### config.mk
export PLATFORM = asap7
export DESIGN_NAME = dpram_seq_ctrl
export DESIGN_NICKNAME = d
export VERILOG_FILES = /design/src/rtl/dpram_seq_ctrl.sv
export SDC_FILE = /design/constraint.sdc
export NUM_CORES = 1
export LEC_CHECK = 0
export ABC_CLOCK_PERIOD_IN_PS = 1095
export BUFFER_PORTS_ARGS = -buffer_cell BUFx4_ASAP7_75t_R
export CORE_MARGIN = 2
export CORE_UTILIZATION = 55
export CORNER = TC
export CTS_CLUSTER_SIZE = 24
export DETAILED_ROUTE_END_ITERATION = 8
export HOLD_SLACK_MARGIN = 8.0
export PLACE_DENSITY = 0.78
export SETUP_SLACK_MARGIN = 2.0
export SKIP_LAST_GASP = 1
export SYNTH_ARGS = -nofsm -noshare
export SYNTH_HDL_FRONTEND = slang
export SYNTH_SLANG_ARGS = --single-unit
### constraint.sdc
# times in ps, capacitances in fF
create_clock -name clk -period 1095 [get_ports clk]
set_input_delay 164.25 -clock clk [delete_from_list [all_inputs] [get_ports clk]]
set_output_delay 164.25 -clock clk [all_outputs]
set_load 1 [all_outputs]
### src/rtl/dpram_seq_ctrl.sv
// dpram_seq_ctrl
// Block-operation sequencer for a dual-port synchronous RAM (2^ADDR_W x DATA_W).
// It takes one command at a time (FILL, ADD constant, COPY, SUM) over an address
// range and processes one element per clock with no stalls.
//   Port A issues the reads (or the writes for FILL).
//   Port B does the write-back one cycle after each read (ADD/COPY).
//
// Ports
//   clk, reset        clock; synchronous active-high reset
//   cmd_valid/ready   command handshake; see below
//   cmd_op            0 FILL, 1 ADD, 2 COPY, 3 SUM
//   cmd_base          first source/target address
//   cmd_len           element count (0 = empty operation)
//   cmd_arg           FILL value / ADD constant / COPY destination base
//   busy              high in RUN, DRAIN and DONE
//   done              one-cycle pulse at the end of every accepted command
//   result            SUM total; held until the next SUM updates it
//   addr_a/din_a/wen_a, addr_b/din_b/wen_b   RAM port drives (0 when idle)
//   dout_a, dout_b    RAM read data, valid the cycle after the address
//   dbg_state         current FSM state, for checkers
//
// Handshake: a command transfers on the rising edge where cmd_valid && cmd_ready.
// cmd_ready is high only in IDLE. The command fields are sampled on that edge
// only, so the producer may change them freely while busy is high.
module dpram_seq_ctrl #(
    parameter int ADDR_W = 10,
    parameter int DATA_W = 16
) (
    input  logic              clk,
    input  logic              reset,
    input  logic              cmd_valid,
    output logic              cmd_ready,
    input  logic [1:0]        cmd_op,
    input  logic [ADDR_W-1:0] cmd_base,
    input  logic [ADDR_W-1:0] cmd_len,
    input  logic [DATA_W-1:0] cmd_arg,
    output logic              busy,
    output logic              done,
    output logic [DATA_W-1:0] result,
    output logic [ADDR_W-1:0] addr_a,
    output logic [DATA_W-1:0] din_a,
    output logic              wen_a,
    output logic [ADDR_W-1:0] addr_b,
    output logic [DATA_W-1:0] din_b,
    output logic              wen_b,
    input  logic [DATA_W-1:0] dout_a,
    input  logic [DATA_W-1:0] dout_b,
    output logic [1:0]        dbg_state
);

    typedef enum logic [1:0] {
        S_IDLE  = 2'd0,
        S_RUN   = 2'd1,
        S_DRAIN = 2'd2,
        S_DONE  = 2'd3
    } state_t;

    localparam logic [1:0] OP_FILL = 2'd0;
    localparam logic [1:0] OP_ADD  = 2'd1;
    localparam logic [1:0] OP_COPY = 2'd2;
    localparam logic [1:0] OP_SUM  = 2'd3;

    localparam logic [ADDR_W-1:0] ONE_A = 1;

    state_t            state;
    logic [1:0]        op_q;
    logic [DATA_W-1:0] arg_q;
    logic [ADDR_W-1:0] cnt_q;      // reads still to issue after the current one
    logic [ADDR_W-1:0] dst_q;      // next COPY destination address

    logic [ADDR_W-1:0] a_addr_q;
    logic [DATA_W-1:0] a_din_q;
    logic              a_wen_q;

    logic              pend_q;     // read data from last cycle arrives this cycle
    logic [ADDR_W-1:0] b_addr_q;
    logic              b_wen_q;

    logic              fwd_q;      // last cycle's read hit the port B write
    logic [DATA_W-1:0] fwd_data_q;

    logic [DATA_W-1:0] acc_q;
    logic [DATA_W-1:0] result_q;

    logic [DATA_W-1:0] rd_data;
    logic [DATA_W-1:0] b_data;
    logic              unused_bits;

    // The RAM returns old data when one port reads the address that the other
    // port writes in the same cycle. In that case the registered write data
    // replaces dout_a, so that overlapping copies behave like a sequential loop.
    assign rd_data = fwd_q ? fwd_data_q : dout_a;
    assign b_data  = (op_q == OP_ADD) ? (rd_data + arg_q) : rd_data;

    assign cmd_ready = (state == S_IDLE);
    assign busy      = (state != S_IDLE);
    assign done      = (state == S_DONE);
    assign result    = result_q;
    assign dbg_state = state;

    // The write enables are gated by reset. A reset during an operation then
    // blocks the write that was already on the port in that cycle.
    assign addr_a = a_addr_q;
    assign din_a  = a_din_q;
    assign wen_a  = a_wen_q & ~reset;
    assign addr_b = b_addr_q;
    assign din_b  = b_wen_q ? b_data : '0;
    assign wen_b  = b_wen_q & ~reset;

    assign unused_bits = ^dout_b;

    always_ff @(posedge clk) begin
        if (reset) begin
            state      <= S_IDLE;
            op_q       <= OP_FILL;
            arg_q      <= '0;
            cnt_q      <= '0;
            dst_q      <= '0;
            a_addr_q   <= '0;
            a_din_q    <= '0;
            a_wen_q    <= 1'b0;
            pend_q     <= 1'b0;
            b_addr_q   <= '0;
            b_wen_q    <= 1'b0;
            fwd_q      <= 1'b0;
            fwd_data_q <= '0;
            acc_q      <= '0;
            result_q   <= '0;
        end else begin
            case (state)
                S_IDLE: begin
                    if (cmd_valid) begin
                        op_q  <= cmd_op;
                        arg_q <= cmd_arg;
                        dst_q <= cmd_arg[ADDR_W-1:0];
                        acc_q <= '0;
                        if (cmd_len == '0) begin
                            state <= S_DONE;
                            if (cmd_op == OP_SUM) begin
                                result_q <= '0;
                            end
                        end else begin
                            state    <= S_RUN;
                            cnt_q    <= cmd_len - ONE_A;
                            a_addr_q <= cmd_base;
                            a_wen_q  <= (cmd_op == OP_FILL);
                            a_din_q  <= (cmd_op == OP_FILL) ? cmd_arg : '0;
                        end
                    end
                end

                S_RUN: begin
                    // Set up the write-back for the read issued in this cycle.
                    pend_q  <= (op_q != OP_FILL);
                    b_wen_q <= (op_q == OP_ADD) || (op_q == OP_COPY);
                    case (op_q)
                        OP_ADD:  b_addr_q <= a_addr_q;
                        OP_COPY: b_addr_q <= dst_q;
                        default: b_addr_q <= '0;
                    endcase
                    if (op_q == OP_COPY) begin
                        dst_q <= dst_q + ONE_A;
                    end
                    fwd_q      <= b_wen_q && (b_addr_q == a_addr_q);
                    fwd_data_q <= b_data;
                    if (pend_q) begin
                        acc_q <= acc_q + rd_data;
                    end

                    if (cnt_q == '0) begin
                        state    <= (op_q == OP_FILL) ? S_DONE : S_DRAIN;
                        a_addr_q <= '0;
                        a_din_q  <= '0;
                        a_wen_q  <= 1'b0;
                    end else begin
                        cnt_q    <= cnt_q - ONE_A;
                        a_addr_q <= a_addr_q + ONE_A;
                    end
                end

                S_DRAIN: begin
                    // The last read's data is consumed in this cycle.
                    pend_q   <= 1'b0;
                    b_wen_q  <= 1'b0;
                    b_addr_q <= '0;
                    fwd_q    <= 1'b0;
                    acc_q    <= acc_q + rd_data;
                    if (op_q == OP_SUM) begin
                        result_q <= acc_q + rd_data;
                    end
                    state <= S_DONE;
                end

                S_DONE: begin
                    state <= S_IDLE;
                end

                default: begin
                    state <= S_IDLE;
                end
            endcase
        end
    end

endmodule

==> results.ini, run 1 <==
[grt]
grt_overflow = 0
grt_pass1_vias = 9216
grt_max_degree = 56
grt_pass1_wl_mm = 4.83
grt_usage_pct = 9.65

[timing]
setup-violations-final = 0
hold_viol_final = 0
finalCriticalPeriod_ps = 819
tns_ps = 0
relSlewSlack_pct = 26.9
slew_violations = 0
max_freq_mhz = 1220
min_period_over_period_pct = 74.8
finClkSkew_ps = 6.25
worst_slew_pin_slew_ps = 234
fin_ws_ps = 276
hold_slack_ps = 66.9
rsz0062_at_grt = no

[cts]
cts_buffers = 17
holdBufCountCts = 0
cts_setup_buffers = 0
clk_pin_slew_ps = 18
cts_buffer_depth = 2
root_buffer = BUFx4
cts_resized = 0
clk_latency_ps = 85
h-tree-depth = 4
cts_tree = built
clock_sinks = 128

[status]
status = complete, no violations

[place]
dp_hpwl_mm = 2.32
place_ws_ps = 369
numPortBuffers = 131
dp_cells = 1263
gp_congestion = 0.559

[logic_synthesis]
yosysSeqAreaShare_pct = 28.2
syn-instance-count = 1078
ys_types = 47
synth_flop_cell = DFFHQNx1
avgSynthCellArea_um2 = 0.123
synth-seq-cells = 128
synth-async-reset-ratio_pct = 0
synth_area_um2 = 132
syn_nets = 1153
ys.warnings.count = 1

[routing]
wl_per_cell_um = 2.44
ant_nets = 0
drtPass1Iterations = 4
wirelength_mm = 3.16
wl_m4_um = 387
via_per_inst = 7.96
via_count = 10300
wirelength_m2_mm = 1.12
drc = 0
drtIter0Drc = 298
routed-wl-m3_mm = 1.55

[die]
die_h_um = 19.5
core_um2 = 234
die_x_um = 19.5
ios = 148
rows = 56
floorplan.initialDensity_pct = 56.6
die_area_um2 = 381

[finish]
num_antenna_cells = 0
nNetsFinal = 1245
areaGrowthSynthToFinish_pct = 13.5
fin_cells = 1295
drive_gt1_share_pct = 41.2

[setup_path]
arrival_ps = 655
setup.worst_path.start_class = flop
cp.required_ps = 931
crit_path_end_kind = primary output
r2r-start = fwd_q
r2r_end = acc_q[12]
startpoint = fwd_q
ff2ff_setup_slack_ps = 504
path_class = flop to primary output
critPathCapture = din_b[14]
cp_max_fo = 39
rr_worst_depth = 13

[power]
p_leak_nw = 140
p_seq_share_pct = 36.8
irDropWorstVdd_v = 0.00150
internal_power_w = 0.000309
combPwrFrac_pct = 30.3
p_sw_share_pct = 33.5
clkPwrFrac_pct = 32.9
p_sw_w = 0.000155
power_density_nw_per_um2 = 3090

[job]
drv_cap = 0

[min_path]
hold_start = din_a[5]
hold_path_class = flop to flop

[cells by family (layout without fill, tap and decap cells)]
family / count (synthesis) / after routing / share of synthesized area [%]
and+or+nand+nor: 367 / 367 / 25.8
AOI/OAI and AO/OA: 320 / 320 / 27.7
buffers and inverters: 171 / 276 / 7.57
DFF: 128 / 128 / 28.2
xor gates and xnor gates: 61 / 61 / 7.50
adders and majority gates: 31 / 31 / 3.19
[critical path, cell delays in order, from the launching register on]
cell and delay (ps):
DFFHQNx2 136, NAND2x1 59, AO21x2 38, FAx1 25
INVx1 19, MAJx2 30, AO211x2 31, AO21x1 29
AOI211x1 30, OR4x1 45, NAND2x1 23, XNOR2x2 39
AND2x2 18, BUFx4 26
[power groups by stage]
stage,combinational [W],sequential [W],clock (W)
2_1_floorplan,0.000120,0.000170,0
3_3_place_gp,0.000139,0.000175,0
3_5_place_dp,0.000140,0.000175,0
4_1_cts,0.000140,0.000171,0.000153
5_1_grt,0.000146,0.000171,0.000158
6_report,0.000141,0.000171,0.000153
[registers in the layout, summed over array words and instances, names as in the netlist]
signal / cells
addr_b: 10
b_wen_q: 1
acc_q: 16
arg_q: 16
cnt_q: 10
fwd_q: 1
op_q: 2
addr_a: 10
dst_q: 10
fwd_data_q: 16
result: 16
din_a: 16
a_wen_q: 1
pend_q: 1
dbg_state: 2
[metrics by stage]
step	area [um^2]	power (W)	utilization [%]
6_report	150	0.000464	64.3
5_1_grt	150	0.000476	64.3
4_1_cts	150	0.000464	64.3
3_5_place_dp	144	0.000315	61.7
3_3_place_gp	144	0.000314	61.7
2_1_floorplan	132	0.000291	-
[synth_stat cells (3+ instances only)]
master | n | area, um^2
BUFx12f | 3 | 0.787
XOR2x2 | 15 | 2.41
OR4x1 | 13 | 1.33
XNOR2x2 | 37 | 5.93
AND2x4 | 4 | 0.583
AOI21x1 | 23 | 2.68
AND2x2 | 66 | 5.77
AO22x1 | 22 | 2.89
AO21x1 | 85 | 7.44
MAJx2 | 29 | 3.81
XNOR2x1 | 8 | 1.40
NOR2x2 | 7 | 1.02
NAND2x1 | 60 | 5.25
OA222x2 | 11 | 1.92
AND4x1 | 5 | 0.510
AND3x1 | 34 | 2.97
NOR2x1 | 60 | 5.25
AOI211x1 | 3 | 0.525
BUFx3 | 4 | 0.350
DFFHQNx1 | 128 | 37.3
NAND3x1 | 6 | 0.962
OAI21x1 | 19 | 2.22
NAND2x2 | 6 | 0.875
INVx1 | 109 | 4.77
OR2x2 | 49 | 4.29
AO221x1 | 10 | 1.46
OAI22x1 | 22 | 3.21
OA21x2 | 47 | 4.80
OR3x1 | 50 | 4.37
AO32x1 | 31 | 3.62
BUFx2 | 52 | 3.79
NOR3x1 | 3 | 0.481
OA211x2 | 41 | 4.78
[final cells by class]
| type | count | area, um^2 |
|---|---|---|
| Multi-Input combinational cell | 779 | 84.9 |
| Fill cell | 1276 | 83.3 |
| Sequential cell | 128 | 37.3 |
| Timing Repair Buffer | 134 | 13.6 |
| Inverter | 110 | 4.84 |
| Clock buffer | 19 | 3.92 |
| Tap cell | 112 | 3.27 |
| Clock inverter | 13 | 2.25 |
[cell usage in the layout (no fill, tap or decap), drive strengths merged, types with 22 or more instances in the layout]
master and instances:
OA211 41, AO21 86, XNOR2 45, OAI22 22, BUF 153, NOR2 67, AO22 22, OR3 51
OA21 47, AND3 34, OR2 49, NAND2 66, MAJ 29, DFFHQN 128, AND2 70, INV 119
AOI21 23, AO32 31
[routing by layer]
layer  global-route usage [%]  share of wire, %  vias to the layer above
M1                          -                 -                     3942
M5                       2.29               3.0                        0
M7                          0                 0                        -
M3                       19.6                49                      672
M6                          0                 0                        0
M4                       3.88                12                       92
M2                       21.0                36                     5601
[worst min path at each step]
stage,end,cells past startpoint
6_report,din_a[5],2
5_1_grt,din_a[4],2
4_1_cts,cnt_q[0],1
3_5_place_dp,cnt_q[0],1
3_3_place_gp,cnt_q[0],1
2_1_floorplan,cnt_q[0],1
No activity file was read; power rests on OpenSTA's default activity.
==> run 2, diff against run 1 <==
--- a/config.mk
+++ b/config.mk
@@ -5,7 +5,8 @@
 export SDC_FILE = /design/constraint.sdc
 export NUM_CORES = 1
 export LEC_CHECK = 0
-export ABC_CLOCK_PERIOD_IN_PS = 1095
+export ABC_AREA = 1
+export ABC_CLOCK_PERIOD_IN_PS = 830
 export BUFFER_PORTS_ARGS = -buffer_cell BUFx4_ASAP7_75t_R
 export CORE_MARGIN = 2
 export CORE_UTILIZATION = 55
==> constraint.sdc (replaced) <==
# times in ps, capacitances in fF
create_clock -name clk -period 830 [get_ports clk]
set_input_delay 124.5 -clock clk [delete_from_list [all_inputs] [get_ports clk]]
set_output_delay 124.5 -clock clk [all_outputs]
set_load 1 [all_outputs]
==> results.ini, run 2 <==
[routing]
wirelength_mm = 3.43  ; +8.6%
via_count = 11200  ; +9.0%
via_per_inst = 7.23  ; -9.2%
drtPass1Iterations = 4  ; unchanged
drtIter0Drc = 225  ; -24%
ant_nets = 0  ; unchanged
wl_per_cell_um = 2.20  ; -9.5%
drc = 0  ; unchanged

[cts]
h-tree-depth = 4  ; unchanged
clock_sinks = 128  ; unchanged
clk_latency_ps = 88  ; +2 ps
holdBufCountCts = 0  ; unchanged
cts_buffer_depth = 2  ; unchanged
cts_setup_buffers = 0  ; unchanged
root_buffer = BUFx4
clk_pin_slew_ps = 15  ; -2 ps
cts_tree = built
cts_buffers = 17  ; unchanged
cts_resized = 0  ; unchanged

[setup_path]
slowest_stage = DFFHQNx2
cp.required_ps = 706  ; -225 ps
cpPeakStageDelay_ps = 116  ; -20 ps
critPathTopFamily = simple AND/OR/NAND/NOR gates
cp_max_fo = 21  ; -46%
crit_chain = AND2x2 -> NOR2x1 -> NOR2x1 -> INVx1 -> FAx1 -> NAND3x1 -> AOI21x1 -> AOI21x1 -> NOR2x1 -> OAI21x1 -> NAND2x1 -> AOI21x1 -> NOR2x1 -> BUFx4
path_class = flop to primary output
path_buf_inv = 2  ; unchanged
crit_path_end_kind = primary output
arrival_ps = 566  ; -89 ps
setup.worst_path.start_class = flop
crit_top_cell = NOR2x1

[place]
numPortBuffers = 131  ; unchanged
dp_hpwl_mm = 2.67  ; +15%
gp_congestion = 0.591  ; +5.6%

[die]
die_h_um = 20.5  ; +5.3%
floorplan.initialDensity_pct = 56.4  ; -0.20 points
die_area_um2 = 422  ; +11%
rows = 60  ; +7.1%
die_x_um = 20.5  ; +5.3%
core_um2 = 267  ; +14%
ios = 148  ; unchanged

[grt]
grt_overflow = 0  ; unchanged
grt_max_degree = 61  ; +8.9%
grt_usage_pct = 9.77  ; +0.12 points
grt_pass1_wl_mm = 5.45  ; +13%
grt_pass1_vias = 10600  ; +15%

[finish]
drive_gt1_share_pct = 29.0  ; -12 points
nNetsFinal = 1498  ; +20%
fill_cells = 1474  ; +16%
areaGrowthSynthToFinish_pct = 12.1
multi_input_area_um2 = 98.5  ; +16%
ff_latch_area_um2 = 37.3  ; unchanged
layout_common_cells = NOR2x1, INVx1, NAND2x1
num_antenna_cells = 0  ; unchanged
final_common_cell = NOR2x1

[timing]
worst_slew_pin_slew_ps = 235  ; +0.792 ps
setup-violations-final = 0  ; unchanged
hold_viol_final = 0  ; unchanged
min_period_over_period_pct = 83.2
finalCriticalPeriod_ps = 691
relSlewSlack_pct = 26.7  ; -0.25 points
finClkSkew_ps = 5.73  ; -0.513 ps
slew_violations = 0  ; unchanged
rsz0062_at_grt = no
max_freq_mhz = 1450
tns_ps = 0  ; unchanged

[logic_synthesis]
synth.most_common_cell = NOR2x1
synth-async-reset-ratio_pct = 0  ; unchanged
ys.warnings.count = 1  ; unchanged
yosysSeqAreaShare_pct = 24.8  ; -3.4 points
synth_top_area_share_pct = 24.8  ; -3.4 points
synth_area_leaders = DFFHQNx1, NOR2x1, AOI21x1
synth_commonest_cells = NOR2x1, INVx1, NAND2x1, DFFHQNx1, AOI21x1
syn_nets = 1395  ; +21%
avgSynthCellArea_um2 = 0.114  ; -7.0%
yosysTopAreaCell = DFFHQNx1
synth_flop_cell = DFFHQNx1
synth-seq-cells = 128  ; unchanged
synth_area_um2 = 151  ; +14%
ys_types = 44  ; -6.4%
syn-instance-count = 1320  ; +22%

[status]
status = complete, no violations

[min_path]
hold_path_class = flop to flop

[power]
power_density_nw_per_um2 = 6330  ; +100%
finalPower_w = 0.00107  ; +130%
irDropWorstVdd_v = 0.00238  ; +59%
p_leak_nw = 150  ; +7.5%

[job]
drv_cap = 0  ; unchanged

[run 2: per-layer routing]
layer | vias to the layer above | GRT usage [%] | wire [um]
M2 | 6057 | 20.8 | 1240
M1 | 4470 | - | -
M3 | 592 | 20.5 | 1710
M6 | 0 | 0 | 0
M7 | - | 0 | 0
M4 | 117 | 3.52 | 362
M5 | 0 | 2.52 | 115
[run 2: stage by stage]
step	instance area, um^2	std cells	util [%]	hold slack [ps]	worst slack (ps)
2_1_floorplan	151	1320	-	51.4	316
3_3_place_gp	163	1524	61.0	52.6	229
3_5_place_dp	163	1524	61.0	53.1	227
4_1_cts	169	1554	63.2	53.1	136
5_1_grt	169	1554	63.2	56.0	114
6_report	169	1554	63.2	52.8	139
[run 2: logic make-up (layout without fill, tap and decap cells)]
kind of cell / after synthesis / in the layout / synth area share, %
adder cells (fa/ha/maj): 3 / 3 / 0.358
AO/OA/AOI/OAI: 419 / 419 / 30.6
buffers and inverters: 261 / 375 / 9.81
XOR/XNOR: 41 / 41 / 4.39
AND/OR/NAND/NOR: 468 / 468 / 30.1
flip-flops: 128 / 128 / 24.8
[run 2: cell type report]
cell class / count / share of cell area, %
multi-input cells: 931 / 58.4
flip-flops and latches: 128 / 22.1
clock buffers: 22 / 2.96
well taps: 120 / 2.07
repair buffers: 138 / 8.32
inverters: 207 / 5.58
clock inverters: 8 / 0.562
[run 2: final timing paths]
| path | from | endpoint | slack [ps] | cells after the start |
|---|---|---|---|---|
| worst max-delay path | fwd_q | din_b[14] | 139 | 14 |
| worst max register to register | fwd_q | result[6] | 357 | 13 |
| worst min register to register | dst_q[9] | dst_q[9] | 53 | 1 |
| worst min-delay path | dst_q[9] | dst_q[9] | 53 | 1 |
[run 2: report_power, final]
group          switching (W)  internal [W]
logic               0.000318      0.000215
registers          0.0000516      0.000266
clock network      0.0000855      0.000132
==> run 3, diff against run 2 <==
--- a/config.mk
+++ b/config.mk
@@ -6,15 +6,15 @@
 export NUM_CORES = 1
 export LEC_CHECK = 0
 export ABC_AREA = 1
-export ABC_CLOCK_PERIOD_IN_PS = 830
+export ABC_CLOCK_PERIOD_IN_PS = 574
 export BUFFER_PORTS_ARGS = -buffer_cell BUFx4_ASAP7_75t_R
 export CORE_MARGIN = 2
-export CORE_UTILIZATION = 55
+export CORE_UTILIZATION = 54
 export CORNER = TC
 export CTS_CLUSTER_SIZE = 24
 export DETAILED_ROUTE_END_ITERATION = 8
 export HOLD_SLACK_MARGIN = 8.0
-export PLACE_DENSITY = 0.78
+export PLACE_DENSITY = 0.8
 export SETUP_SLACK_MARGIN = 2.0
 export SKIP_LAST_GASP = 1
 export SYNTH_ARGS = -nofsm -noshare
==> constraint.sdc (replaced) <==
# times in ps, capacitances in fF
create_clock -name clk -period 574 [get_ports clk]
set_input_delay 86.1 -clock clk [delete_from_list [all_inputs] [get_ports clk]]
set_output_delay 86.1 -clock clk [all_outputs]
set_load 1 [all_outputs]
==> results.ini, run 3 (synthesis results as in run 2) <==
[setup_path]
arrival_ps = 472  ; -94 ps
r2r_end = din_a[14]
crit_path_end_kind = primary output
setup.worst_path.start_class = flop
cp.required_ps = 488  ; -218 ps
cpPeakStageDelay_ps = 65  ; -52 ps
cp_max_fo = 19  ; -9.5%
r2r-start = dbg_state[1]
slowest_stage = DFFHQNx2
rr_worst_depth = 8  ; -5
critPathTopFamily = simple AND/OR/NAND/NOR gates
crit_chain = BUFx4f -> BUFx10 -> NAND2x1 -> INVx1 -> OAI21x1 -> NAND2x1 -> NOR2x1 -> NAND2x2 -> NOR2x1 -> OAI21x1 -> NAND3x1 -> NAND2x1 -> AOI21x1 -> NOR2x1 -> BUFx4
path_class = flop to primary output
ff2ff_setup_slack_ps = 139  ; -218 ps
path_buf_inv = 4  ; +2

[min_path]
hold_start = cmd_base[7]
hold_path_class = input port to flop
hold_depth = 3  ; +2
hold_path_end = addr_a[7]

[cts]
clk_pin_slew_ps = 16  ; about the same
cts_buffers = 17  ; unchanged
root_buffer = BUFx4
h-tree-depth = 4  ; unchanged
cts_tree = built
cts_buffer_depth = 2  ; unchanged
clk_latency_ps = 87  ; about the same
clock_sinks = 128  ; unchanged

[place]
placed_area_um2 = 164  ; +0.45%
dp_hpwl_mm = 2.68  ; +0.12%
place_ws_ps = 58.7  ; -168 ps
gp_congestion = 0.586  ; -0.71%
numPortBuffers = 131  ; unchanged
dp_cells = 1531  ; +0.46%

[power]
p_seq_share_pct = 29.3  ; -0.4 points
clkPwrFrac_pct = 21.2  ; +0.8 points
power_density_nw_per_um2 = 9160  ; +45%
p_sw_share_pct = 41.9  ; -0.69 points
internal_power_w = 0.000914  ; +49%
finalPower_w = 0.00157  ; +47%
p_leak_nw = 156  ; +3.6%
combPwrFrac_pct = 49.5  ; -0.4 points
p_sw_w = 0.000658  ; +45%
irDropWorstVdd_v = 0.00338  ; +42%

[routing]
via_count = 11300  ; +0.50%
drtIter0Drc = 196  ; -13%
ant_nets = 0  ; unchanged
via_per_inst = 7.16  ; -0.97%
drtPass1Iterations = 4  ; unchanged
drc = 0  ; unchanged
wirelength_mm = 3.39  ; -1.1%
wl_per_cell_um = 2.15  ; -2.5%

[grt]
grtUsagem2_pct = 20.3  ; -0.42 points
grtUsagem4_pct = 3.09  ; -0.44 points
grt_usage_pct = 9.51  ; -0.26 points
grt_max_degree = 59  ; -3.3%
grt_use_m3_pct = 20.5  ; -0.028 points
top_usage_layer = M3
grt_pass1_vias = 10600  ; -0.11%
grt_pass1_wl_mm = 5.34  ; -1.9%
grt_overflow = 0  ; unchanged

[die]
rows = 61  ; +1.7%
die_area_um2 = 428  ; +1.5%
floorplan.initialDensity_pct = 55.0  ; -1.5 points
ios = 148  ; unchanged
die_h_um = 20.7  ; +0.74%
die_x_um = 20.7  ; +0.74%
core_um2 = 274  ; +2.7%

[finish]
final_common_cell = NOR2x1
num_antenna_cells = 0  ; unchanged
stdcell_area_um2 = 172  ; +1.7%
nNetsFinal = 1517  ; +1.3%
drive_gt1_share_pct = 30.3  ; +1.3 points
fill_cells = 1479  ; +0.34%
fin_cells = 1577  ; +1.5%
areaGrowthSynthToFinish_pct = 14.0
layout_common_cells = NOR2x1, INVx1, NAND2x1

[timing]
hold_viol_final = 0  ; unchanged
setup-violations-final = 0  ; unchanged
max_freq_mhz = 1790
rsz0062_at_grt = yes
slew_violations = 0  ; unchanged
relSlewSlack_pct = 27.1  ; +0.38 points
finalCriticalPeriod_ps = 559
min_period_over_period_pct = 97.3
finClkSkew_ps = 6.77  ; +1.03 ps
tns_ps = 0  ; unchanged
fin_ws_ps = 15.5  ; -124 ps
worst_slew_pin_slew_ps = 233  ; -1.20 ps

[status]
status = complete, no violations

[job]
drv_cap = 0  ; unchanged

## run 3: changes by cell type in the layout (fill, tap and decap cells not counted), sizes merged
cell / previous run / this run
INV: 214 / 213
BUF: 160 / 182
## run 3: cell type report
cell class	instances	area [um^2]	share of cell area, %
Clock buffer	25	5.58	3.25
Clock inverter	7	0.846	0.493
Inverter	207	9.43	5.50
Multi-Input combinational cell	931	98.7	57.5
Sequential cell	128	37.3	21.8
Tap cell	122	3.56	2.07
Timing Repair Buffer	157	16.2	9.42
## run 3: worst reg2reg max path, delay by kind of cell (launching register included)
kind | cells | stage delay (ps)
AND/OR/NAND/NOR | 4 | 175
AO/OA/AOI/OAI | 1 | 27
flip-flops | 1 | 89
buffers and inverters | 3 | 137
## run 3: routing by layer
layer	wire [um]	up-vias
M1	-	4511
M2	1210	6058
M3	1740	621
M4	345	102
M5	97	0
M6	0	0
M7	0	-
## run 3: power groups by stage
| stage | clock network [W] | registers, W | logic, W |
|---|---|---|---|
| finish | 0.000334 | 0.000461 | 0.000778 |
| global route | 0.000343 | 0.000466 | 0.000814 |
| CTS | 0.000335 | 0.000460 | 0.000773 |
| detailed placement | 0 | 0.000468 | 0.000771 |
| global placement | 0 | 0.000468 | 0.000765 |
| floorplan | 0 | 0.000451 | 0.000668 |
## run 3: worst max-delay path by stage
stage,start,end,cells after the start
3_5_place_dp,fwd_q,din_b[10],11
5_1_grt,fwd_q,din_b[13],16
3_3_place_gp,fwd_q,din_b[14],12
4_1_cts,fwd_q,din_b[10],12
6_report,fwd_q,din_b[14],15
2_1_floorplan,fwd_q,din_b[10],14
## run 3: metrics by stage
| step | util, % | hold WS [ps] |
|---|---|---|
| after floorplan | - | 51.4 |
| after global placement | 59.7 | 52.7 |
| after detailed placement | 59.7 | 53.8 |
| after CTS | 62.2 | 35.7 |
| after global routing | 62.7 | 33.8 |
| final | 62.7 | 35.7 |
## run 3: timing repair
item | in CTS | in global routing
cloned | 0 | 0
setup endpoints to repair | 12 | 9
resized for setup | 0 | 10
setup buffers | 4 | 10
hold buffers | 0 | 0
pin swaps | 0 | 14
endpoints found under the hold margin | 0 | 0
